**config.mk**
```make
export PLATFORM = ihp-sg13g2
export DESIGN_NAME = program_sequencer
export DESIGN_NICKNAME = d
export VERILOG_FILES = /design/src/rtl/sequencer_pkg.sv /design/src/rtl/return_stack.sv /design/src/rtl/program_sequencer.sv
export SDC_FILE = /design/constraint.sdc
export NUM_CORES = 1
export LEC_CHECK = 0
export ABC_CLOCK_PERIOD_IN_PS = 1600
export BUFFER_PORTS_ARGS = -buffer_cell sg13g2_buf_2
export CORE_UTILIZATION = 50
export CTS_CLUSTER_DIAMETER = 80
export CTS_CLUSTER_SIZE = 4
export DETAILED_ROUTE_END_ITERATION = 12
export PLACE_DENSITY = 0.69
export SLEW_MARGIN = 20
export SYNTH_ARGS = -nofsm -noshare
export SYNTH_HDL_FRONTEND = slang
export SYNTH_SLANG_ARGS = --single-unit
export TNS_END_PERCENT = 50
```
**constraint.sdc**
```tcl
create_clock -name clock -period 1.6 [get_ports clock]
set_input_delay 0.16 -clock clock [delete_from_list [all_inputs] [get_ports clock]]
set_output_delay 0.16 -clock clock [all_outputs]
set_load 0.01 [all_outputs]
```
**src/rtl/sequencer_pkg.sv**
```systemverilog
// Shared command encodings and default address width for the program sequencer.
// Pure declarations: no logic, no latency, no flow control.
package sequencer_pkg;

  localparam int DEFAULT_WORD_SIZE = 8;

  localparam logic [2:0] HOLD   = 3'd0;
  localparam logic [2:0] STEP   = 3'd1;
  localparam logic [2:0] BRANCH = 3'd2;
  localparam logic [2:0] JUMP   = 3'd3;
  localparam logic [2:0] CALL   = 3'd4;
  localparam logic [2:0] RETURN = 3'd5;

endpackage

```
**src/rtl/return_stack.sv**
```systemverilog
// LIFO of return addresses; push/pop take effect on the next rising edge (1 cycle).
// No backpressure: a push when full or a pop when empty is silently dropped.
module return_stack #(
  parameter int WORD_SIZE   = 8,
  parameter int STACK_DEPTH = 4,
  parameter int CW          = $clog2(STACK_DEPTH + 1)
) (
  input  logic                 clock,
  input  logic                 reset_enable,
  input  logic                 push,
  input  logic                 pop,
  input  logic [WORD_SIZE-1:0] push_data,
  output logic [WORD_SIZE-1:0] top,
  output logic [CW-1:0]        count,
  output logic                 full,
  output logic                 empty
);

  localparam int AW = (STACK_DEPTH > 1) ? $clog2(STACK_DEPTH) : 1;

  logic [WORD_SIZE-1:0] mem_q [STACK_DEPTH];
  logic [CW-1:0]        count_q;
  logic [CW-1:0]        count_d;
  logic [AW-1:0]        wr_idx;
  logic [AW-1:0]        top_idx;
  logic                 do_push;
  logic                 do_pop;

  assign full    = (count_q == CW'(STACK_DEPTH));
  assign empty   = (count_q == '0);
  assign do_push = push && !full;
  assign do_pop  = pop && !empty && !do_push;
  assign wr_idx  = AW'(count_q);
  assign top_idx = AW'(count_q - CW'(1));

  always_comb begin
    count_d = count_q;
    if (do_push) begin
      count_d = count_q + CW'(1);
    end else if (do_pop) begin
      count_d = count_q - CW'(1);
    end
  end

  // Storage is never cleared; only count decides which slots are live.
  always_ff @(posedge clock) begin
    if (reset_enable) begin
      count_q <= '0;
    end else begin
      count_q <= count_d;
      if (do_push) begin
        mem_q[wr_idx] <= push_data;
      end
    end
  end

  assign top   = empty ? '0 : mem_q[top_idx];
  assign count = count_q;

endmodule

```
**src/rtl/program_sequencer.sv**
```systemverilog
// Program counter with step/branch/jump/call/return; every command lands after one edge.
// No backpressure: one command per cycle, stack misuse sets a sticky error instead.
module program_sequencer
  import sequencer_pkg::*;
#(
  parameter int WORD_SIZE   = DEFAULT_WORD_SIZE,
  parameter int STACK_DEPTH = 4,
  parameter int STEP_SIZE   = 1
) (
  input  logic                               clock,
  input  logic                               reset_enable,
  input  logic [2:0]                         command,
  input  logic [WORD_SIZE-1:0]               value,
  input  logic                               clear_error,
  output logic [WORD_SIZE-1:0]               pc,
  output logic [$clog2(STACK_DEPTH+1)-1:0]   stack_count,
  output logic                               stack_empty,
  output logic                               stack_full,
  output logic [WORD_SIZE-1:0]               stack_top,
  output logic                               stack_error
);

  localparam int CW = $clog2(STACK_DEPTH + 1);
  localparam logic [WORD_SIZE-1:0] STEP_W = WORD_SIZE'(STEP_SIZE);

  logic [WORD_SIZE-1:0] pc_q;
  logic [WORD_SIZE-1:0] pc_d;
  logic                 err_q;
  logic                 err_d;
  logic                 push;
  logic                 pop;
  logic [WORD_SIZE-1:0] push_data;

  assign push_data = pc_q + STEP_W;

  // A fresh error outranks clear_error, so the set below overrides the clear.
  always_comb begin
    pc_d  = pc_q;
    err_d = clear_error ? 1'b0 : err_q;
    push  = 1'b0;
    pop   = 1'b0;
    case (command)
      STEP:   pc_d = pc_q + STEP_W;
      BRANCH: pc_d = pc_q + value;
      JUMP:   pc_d = value;
      CALL: begin
        if (stack_full) begin
          err_d = 1'b1;
        end else begin
          push = 1'b1;
          pc_d = value;
        end
      end
      RETURN: begin
        if (stack_empty) begin
          err_d = 1'b1;
        end else begin
          pop  = 1'b1;
          pc_d = stack_top;
        end
      end
      default: pc_d = pc_q;
    endcase
  end

  always_ff @(posedge clock) begin
    if (reset_enable) begin
      pc_q  <= '0;
      err_q <= 1'b0;
    end else begin
      pc_q  <= pc_d;
      err_q <= err_d;
    end
  end

  return_stack #(
    .WORD_SIZE  (WORD_SIZE),
    .STACK_DEPTH(STACK_DEPTH),
    .CW         (CW)
  ) u_return_stack (
    .clock       (clock),
    .reset_enable(reset_enable),
    .push        (push),
    .pop         (pop),
    .push_data   (push_data),
    .top         (stack_top),
    .count       (stack_count),
    .full        (stack_full),
    .empty       (stack_empty)
  );

  assign pc          = pc_q;
  assign stack_error = err_q;

endmodule

```
==> results.cfg, run 1 <==
[status]
outcome = finished clean

[power_and_ir_drop]
peakVddDrop_v = 0.00452
switching_share_pct = 20.5
seqPwrFrac_pct = 66.7
switching_power_mw = 0.527
intPower_mw = 2.04
pwr_density_cell_nw_per_um2 = 442
clkPwrFrac_pct = 18.0
total_leakage_power_nw = 272
p_comb_share_pct = 15.3

[final_layout]
drive_above_1_share_pct = 13.2
syn2layout_area_growth_pct = 15.6
fin_util_pct = 59.2
final_cell_mix = 46 x a21oi_1, 44 x nor2_1, 44 x dfrbpq_1, 44 x tiehi, 38 x buf_2
layout.nets = 435
diodes = 0
mostFrequentLayoutCell = a21oi_1

[yosys]
ys_types = 33
yosysSeqAreaShare_pct = 42.9
dominantRegCellSynth = dfrbpq_1
syn_inst = 322
ys.warnings.count = 1
avgSynthCellArea_um2 = 15.6
synthesis.area_um2 = 5020
ys_seq_elements = 44

[sta]
rsz0062_at_grt = no
fin_ws_ps = 188
slew_viol_final = 0
fin_skew_ps = 4.81
finalCritPeriodShare_pct = 88.2
clock.fmax_ghz = 0.708
slew_headroom_pct = 89.2
drv_fanout = 0
fin_setup_tns_ps = 0
setup_violations = 0
final.min_clock_period_ps = 1410
hold_viol_final = 0
worstMarginPinSlew_ps = 270

[drt]
finalWirelength_um = 9930
ant_nets = 0
wl_per_cell_um = 23.5
drt-initial-drc-count = 158
firstDrtPassIters = 4
via_per_inst = 5.99
drc = 0
vias = 2534

[flow_run]
max_cap_violations = 0

[clocking]
cts.reportedPaths.clkPinSlew_ps = 50
cts_setup_buffers = 0
clock-sinks = 44
cts_made_buffers = 9
worstSkewPairLatency_ps = 230
htree_levels = 3
cts_tree = done
ctsHoldBuffers = 0
cts_resized = 0
clk_path_buf_depth = 2
cts_root_buf = buf_4

[global_routing]
grt.overflow.total = 0
grt_pass1_wl_um = 16200
antenna_found_initial = 0
grt_pass1_vias = 2527
grt_use_total_pct = 7.86
grt_start_max_net_pins = 9

[floorplan]
tap_cells = 0
die_h_um = 135
die_x_um = 135
rows = 26
pin_count = 36
dieArea_um2 = 18300
start_util_pct = 51.2
core_um2 = 9810

[placed_design]
pre_cts_slack_ps = 199
gp_congestion = 0.452
numPortBuffers = 35
dp_hpwl_um = 8060

[setup_path]
cp.arrival_ps = 1250
path_class = reg2out
crit_fanout = 8
cp_common_cell = buf_2
cpMaxStageDelayCell = mux4_1
worstSetupEndpointType = output pin
cp_top_family = buffers and inverters
path_cells = buf_4 > buf_2 > mux4_1 > nor2b_1 > buf_2
crit_path_start_kind = flip-flop
cp_slowest_stage_delay_ps = 270
crit_buf_inv = 3
cp.required_ps = 1440

[worst_hold_path]
hp-class = in2reg
==> per-layer routing <==
layer   routed length [um]  part of all wire (%)  global-route usage [%]  vias to the layer above
Metal4                 291                   2.9                       0                        0
Metal2                5480                    55                    21.1                     1148
Metal5                   0                     0                       0                        -
Metal1                   -                     -                       -                     1329
Metal3                4170                    42                    11.5                       57
==> state kept, by name, indices dropped and copies added (netlist names) <==
signal / flops
u_return_stack.mem_q: 32
pc: 8
u_return_stack.count: 3
stack_error: 1
==> logic make-up after synthesis <==
| logic type | synth area share, % |
|---|---|
| other cells | 0.144 |
| xor+xnor | 6.36 |
| buf+inv | 5.96 |
| mux | 5.20 |
| simple gates | 18.2 |
| compound gates | 21.2 |
| flops | 42.9 |
==> stage by stage <==
step | cells | instance area, um^2 | hold slack [ps] | total power [mW]
final | 423 | 5810 | 105 | 2.57
after global routing | 423 | 5810 | 102 | 2.69
after CTS | 421 | 5800 | 108 | 2.58
after detailed placement | 408 | 5640 | 295 | 2.12
after global placement | 408 | 5640 | 291 | 2.11
after floorplan | 365 | 5340 | 213 | 2.01
==> power groups by stage <==
stage / Clock (mW) / Combinational [mW] / Sequential, mW
final: 0.462 / 0.394 / 1.71
after global routing: 0.518 / 0.447 / 1.72
after CTS: 0.472 / 0.394 / 1.71
after detailed placement: 0 / 0.390 / 1.73
after global placement: 0 / 0.381 / 1.73
after floorplan: 0 / 0.285 / 1.72
==> final timing paths <==
check	startpoint	end	slack, ps	cells past startpoint
setup reg to reg	pc[1]$_SDFFE_PP0P_	pc[7]$_SDFFE_PP0P_	190	8
hold reg to reg	u_return_stack.mem_q[0][1]$_DFFE_PP_	u_return_stack.mem_q[0][1]$_DFFE_PP_	310	2
hold / removal	reset_enable	pc[0]$_SDFFE_PP0P_	100	2
setup / recovery	u_return_stack.count[1]$_SDFFE_PP0P_	stack_top[3]	190	5
==> synth_stat cells (all sizes together), types with 5 or more instances <==
| cell | count | area (um^2) |
|---|---|---|
| a21oi | 47 | 432 |
| nor2 | 45 | 330 |
| dfrbpq | 44 | 2160 |
| o21ai | 27 | 245 |
| buf | 21 | 234 |
| nand2 | 19 | 138 |
| a221oi | 15 | 218 |
| inv | 12 | 65.3 |
| xnor2 | 12 | 174 |
| a22oi | 11 | 119 |
| nor2b | 10 | 94.3 |
| xor2 | 10 | 145 |
| nand2b | 8 | 72.6 |
| and2 | 6 | 54.4 |
| mux2 | 6 | 109 |
| nand3 | 6 | 54.4 |
| nor3 | 5 | 52.6 |
==> layout make-up <==
class | count | area [um^2]
Timing Repair Buffer | 66 | 555
Clock buffer | 9 | 131
Tie cell | 44 | 319
Inverter | 12 | 65.3
Fill cell | 554 | 4000
Multi-Input combinational cell | 244 | 2560
Clock inverter | 4 | 21.8
Sequential cell | 44 | 2160
==> worst reg2reg max path: cells and delay by family (launching register included) <==
kind,cells,stage delay (ps)
AOI/OAI and AO/OA,4,310
DFF,1,200
buffers and inverters,1,150
and+or+nand+nor,3,610
Power figures use the tool's default switching activity.
==> inputs of run 2 (changes only) <==
ABC_CLOCK_PERIOD_IN_PS = 1700   (was 1600)
PLACE_DENSITY = 0.73   (was 0.69)
clock period = 1.7 ns   (was 1.6 ns; I/O delays follow)
==> results.cfg, run 2 (synthesis gave the netlist of run 1 again) <==
[final_layout]
syn2layout_area_growth_pct = 14.8
multiInputGateArea_um2 = 2560
mostFrequentLayoutCell = a21oi_1
largest-register = u_return_stack.mem_q
fill_cells = 558
largest_register_ffs = 32
layout.nets = 431
seq_area_um2 = 2160
drive_above_1_share_pct = 12.6
diodes = 0
final_cell_mix = 46 x a21oi_1, 44 x nor2_1, 44 x dfrbpq_1, 44 x tiehi, 36 x buf_2

[floorplan]
core_um2 = 9810
die_h_um = 135
pin_count = 36
die_x_um = 135
tap_cells = 0
dieArea_um2 = 18300
start_util_pct = 51.2
rows = 26

[setup_path]
path_cells = buf_1 > buf_1 > mux4_1 > nor2b_1 > buf_2
worstSetupEndpointType = output pin
cpMaxStageDelayCell = mux4_1
worstReg2RegStart = pc[3]$_SDFFE_PP0P_
cp.required_ps = 1530
path_class = reg2out
crit_buf_inv = 3
cp_slowest_stage_delay_ps = 320
cp.arrival_ps = 1350
cp_top_family = buffers and inverters
startpoint = u_return_stack.count[1]$_SDFFE_PP0P_
crit_fanout = 8
crit_end = stack_top[3]
r2r_end = pc[7]$_SDFFE_PP0P_
crit_path_start_kind = flip-flop
cp.depth = 5
ff2ff_setup_slack_ps = 250
cp_common_cell = buf_1
r2r_cells = 7

[sta]
whs_ps = 125
clock.fmax_ghz = 0.659
fin_skew_ps = 5.91
slew_headroom_pct = 88.6
drv_fanout = 0
fin_setup_tns_ps = 0
fin_ws_ps = 181
final.min_clock_period_ps = 1520
rsz0062_at_grt = no
finalCritPeriodShare_pct = 89.3
slew_viol_final = 0
setup_violations = 0
hold_viol_final = 0
worstMarginPinSlew_ps = 285

[drt]
ant_nets = 0
drc = 0
finalWirelength_um = 9980
via_per_inst = 5.95
wl_per_cell_um = 23.8
firstDrtPassIters = 4
wl_metal4_um = 468
wl_metal2_um = 5300
vias = 2492
drt-initial-drc-count = 212
dr_wl_metal3_um = 4210

[clocking]
cts.reportedPaths.clkPinSlew_ps = 50
cts_tree = done
worstSkewPairLatency_ps = 230
cts_made_buffers = 9
clock-sinks = 44
clk_path_buf_depth = 2
cts_setup_buffers = 0
htree_levels = 3
cts_resized = 0
cts_root_buf = buf_4
ctsHoldBuffers = 0

[global_routing]
grt_start_max_net_pins = 9
grt_pass1_vias = 2648
grt_pass1_wl_um = 16200
grt_use_total_pct = 7.96
grt.overflow.total = 0
antenna_found_initial = 0

[flow_run]
max_cap_violations = 0

[placed_design]
dp_hpwl_um = 7990
gp_congestion = 0.447
pre_cts_slack_ps = 270
numPortBuffers = 35

[power_and_ir_drop]
pwr_density_cell_nw_per_um2 = 420
peakVddDrop_v = 0.00415
total_leakage_power_nw = 272

[status]
outcome = finished clean

[worst_hold_path]
hp-class = in2reg
hp-start = reset_enable
## run 2: cell types whose count changed in the layout (fill, tap and decap cells not counted)
cell	delta
buf_4	-1
buf_2	-2
buf_1	-1
## run 2: where the power goes
group / total (mW) / switching [mW] / internal (mW)
Clock: 0.439 / 0.237 / 0.202
Combinational: 0.365 / 0.209 / 0.155
Sequential: 1.62 / 0.0592 / 1.56
Total: 2.43 / 0.506 / 1.92
## run 2: through the flow
step / cell area, um^2 / power [mW] / instances / util, %
2_1_floorplan: 5340 / 1.89 / 365 / -
3_3_place_gp: 5620 / 1.99 / 406 / 57.2
3_5_place_dp: 5620 / 2.00 / 406 / 57.2
4_1_cts: 5770 / 2.43 / 419 / 58.8
5_1_grt: 5770 / 2.55 / 419 / 58.8
6_report: 5770 / 2.43 / 419 / 58.8
## run 2: layer usage
metal / share of wire, % / global-route usage (%)
Metal3: 42 / 11.8
Metal5: 0 / 0
Metal2: 53 / 20.9
Metal4: 4.7 / 0.207
## run 2: how the worst min path moves through the flow
stage | to | slack, ps | cells after the start
final | u_return_stack.count[0]$_SDFFE_PP0P_ | 120 | 2
after detailed placement | u_return_stack.mem_q[2][7]$_DFFE_PP_ | 290 | 2
after CTS | u_return_stack.count[0]$_SDFFE_PP0P_ | 120 | 2
after global placement | u_return_stack.mem_q[3][3]$_DFFE_PP_ | 290 | 2
after global routing | u_return_stack.count[0]$_SDFFE_PP0P_ | 100 | 2
after floorplan | pc[0]$_SDFFE_PP0P_ | 220 | 1
## run 2: area by class of cell
cell class              count  area share, %
multi-input cells         244           44.4
flip-flops and latches     44           37.4
tie cells                  44           5.53
inverters                  12           1.13
repair buffers             62           8.93
clock inverters             4          0.377
clock buffers               9           2.26
==> inputs of run 3 (changes only) <==
PLACE_DENSITY = 0.77   (was 0.73)
==> results.cfg, run 3 (synthesis gave the netlist of run 1 again) <==
[status]
outcome = finished clean

[final_layout]
final_cell_mix = 46 x a21oi_1, 44 x nor2_1, 44 x dfrbpq_1, 44 x tiehi, 35 x buf_2
largest-register = u_return_stack.mem_q
syn2layout_area_growth_pct = 14.7
fill_cells = 527
mostFrequentLayoutCell = a21oi_1
layout.cells.non_filler = 418
layout.nets = 430
diodes = 0
fin_area_um2 = 5760
largest_register_ffs = 32
fin_util_pct = 58.7
drive_above_1_share_pct = 12.4

[global_routing]
grt_use_total_pct = 7.67
grt_pass1_vias = 2528
antenna_found_initial = 0
grt_pass1_wl_um = 15800
grt.overflow.total = 0
grt_start_max_net_pins = 9

[sta]
hold_viol_final = 0
whs_ps = 131
drv_fanout = 0
slew_viol_final = 0
worstMarginPinSlew_ps = 363
clock.fmax_ghz = 0.632
setup_violations = 0
fin_skew_ps = 5.26
finalCritPeriodShare_pct = 93.0
final.min_clock_period_ps = 1580
rsz0062_at_grt = no
fin_ws_ps = 119
fin_setup_tns_ps = 0
slew_headroom_pct = 85.5

[clocking]
cts_made_buffers = 9
cts_root_buf = buf_4
clk_path_buf_depth = 2
htree_levels = 3
cts_setup_buffers = 0
cts_resized = 0
ctsHoldBuffers = 0
worstSkewPairLatency_ps = 230
clock-sinks = 44
cts.reportedPaths.clkPinSlew_ps = 50
cts_tree = done

[drt]
dr_wl_metal3_um = 4200
vias = 2541
wl_per_cell_um = 23.3
drc = 0
via_per_inst = 6.08
ant_nets = 0
drt-initial-drc-count = 203
firstDrtPassIters = 4
finalWirelength_um = 9760
wl_metal4_um = 287
wl_metal2_um = 5240

[power_and_ir_drop]
peakVddDrop_v = 0.00355
p_total_mw = 2.42
pwr_density_cell_nw_per_um2 = 419
total_leakage_power_nw = 280

[placed_design]
pre_cts_slack_ps = 275
placed_cells = 405
gp_congestion = 0.454
numPortBuffers = 35
dpl_cell_area_um2 = 5610
dp_hpwl_um = 7690

[setup_path]
cp.arrival_ps = 1410
crit_fanout = 8
crit_path_start_kind = flip-flop
path_class = reg2out
cp.required_ps = 1530
worstSetupEndpointType = output pin

[floorplan]
rows = 26
die_x_um = 135
tap_cells = 0
pin_count = 36
die_h_um = 135
start_util_pct = 51.2
core_um2 = 9810
dieArea_um2 = 18300

[flow_run]
max_cap_violations = 0

[worst_hold_path]
hp-class = in2reg
run 3: final timing paths:
check | start | end | slack [ps] | depth (start not counted)
hold reg to reg | u_return_stack.mem_q[0][4]$_DFFE_PP_ | u_return_stack.mem_q[0][4]$_DFFE_PP_ | 310 | 2
setup reg to reg | pc[3]$_SDFFE_PP0P_ | pc[6]$_SDFFE_PP0P_ | 270 | 7
hold / removal | reset_enable | pc[0]$_SDFFE_PP0P_ | 130 | 2
setup / recovery | u_return_stack.count[1]$_SDFFE_PP0P_ | stack_top[1] | 120 | 5
run 3: power by group:
| part | internal, mW | switching (mW) |
|---|---|---|
| Combinational | 0.156 | 0.208 |
| Sequential | 1.56 | 0.0554 |
| Clock | 0.202 | 0.232 |
| Total | 1.92 | 0.496 |
run 3: final cells by class:
type | instances | area [um^2] | share of cell area (%)
tie cells | 44 | 319 | 5.54
clock buffers | 9 | 131 | 2.27
clock inverters | 4 | 21.8 | 0.378
multi-input cells | 244 | 2560 | 44.5
inverters | 12 | 65.3 | 1.13
flip-flops and latches | 44 | 2160 | 37.4
repair buffers | 61 | 506 | 8.79
run 3: layer usage:
layer   track usage, %  up-vias  part of all wire [%]
Metal5               0        -                  0.19
Metal4               0        2                   2.9
Metal3            11.5       65                    43
Metal2            20.2     1148                    54
Metal1               -     1326                     -
run 3: worst max-delay path: stages, from the launching register on:
cell and delay [ps]:
dfrbpq_1 270, buf_1 210, buf_1 240, mux4_1 300, nor2b_1 80, buf_2 90
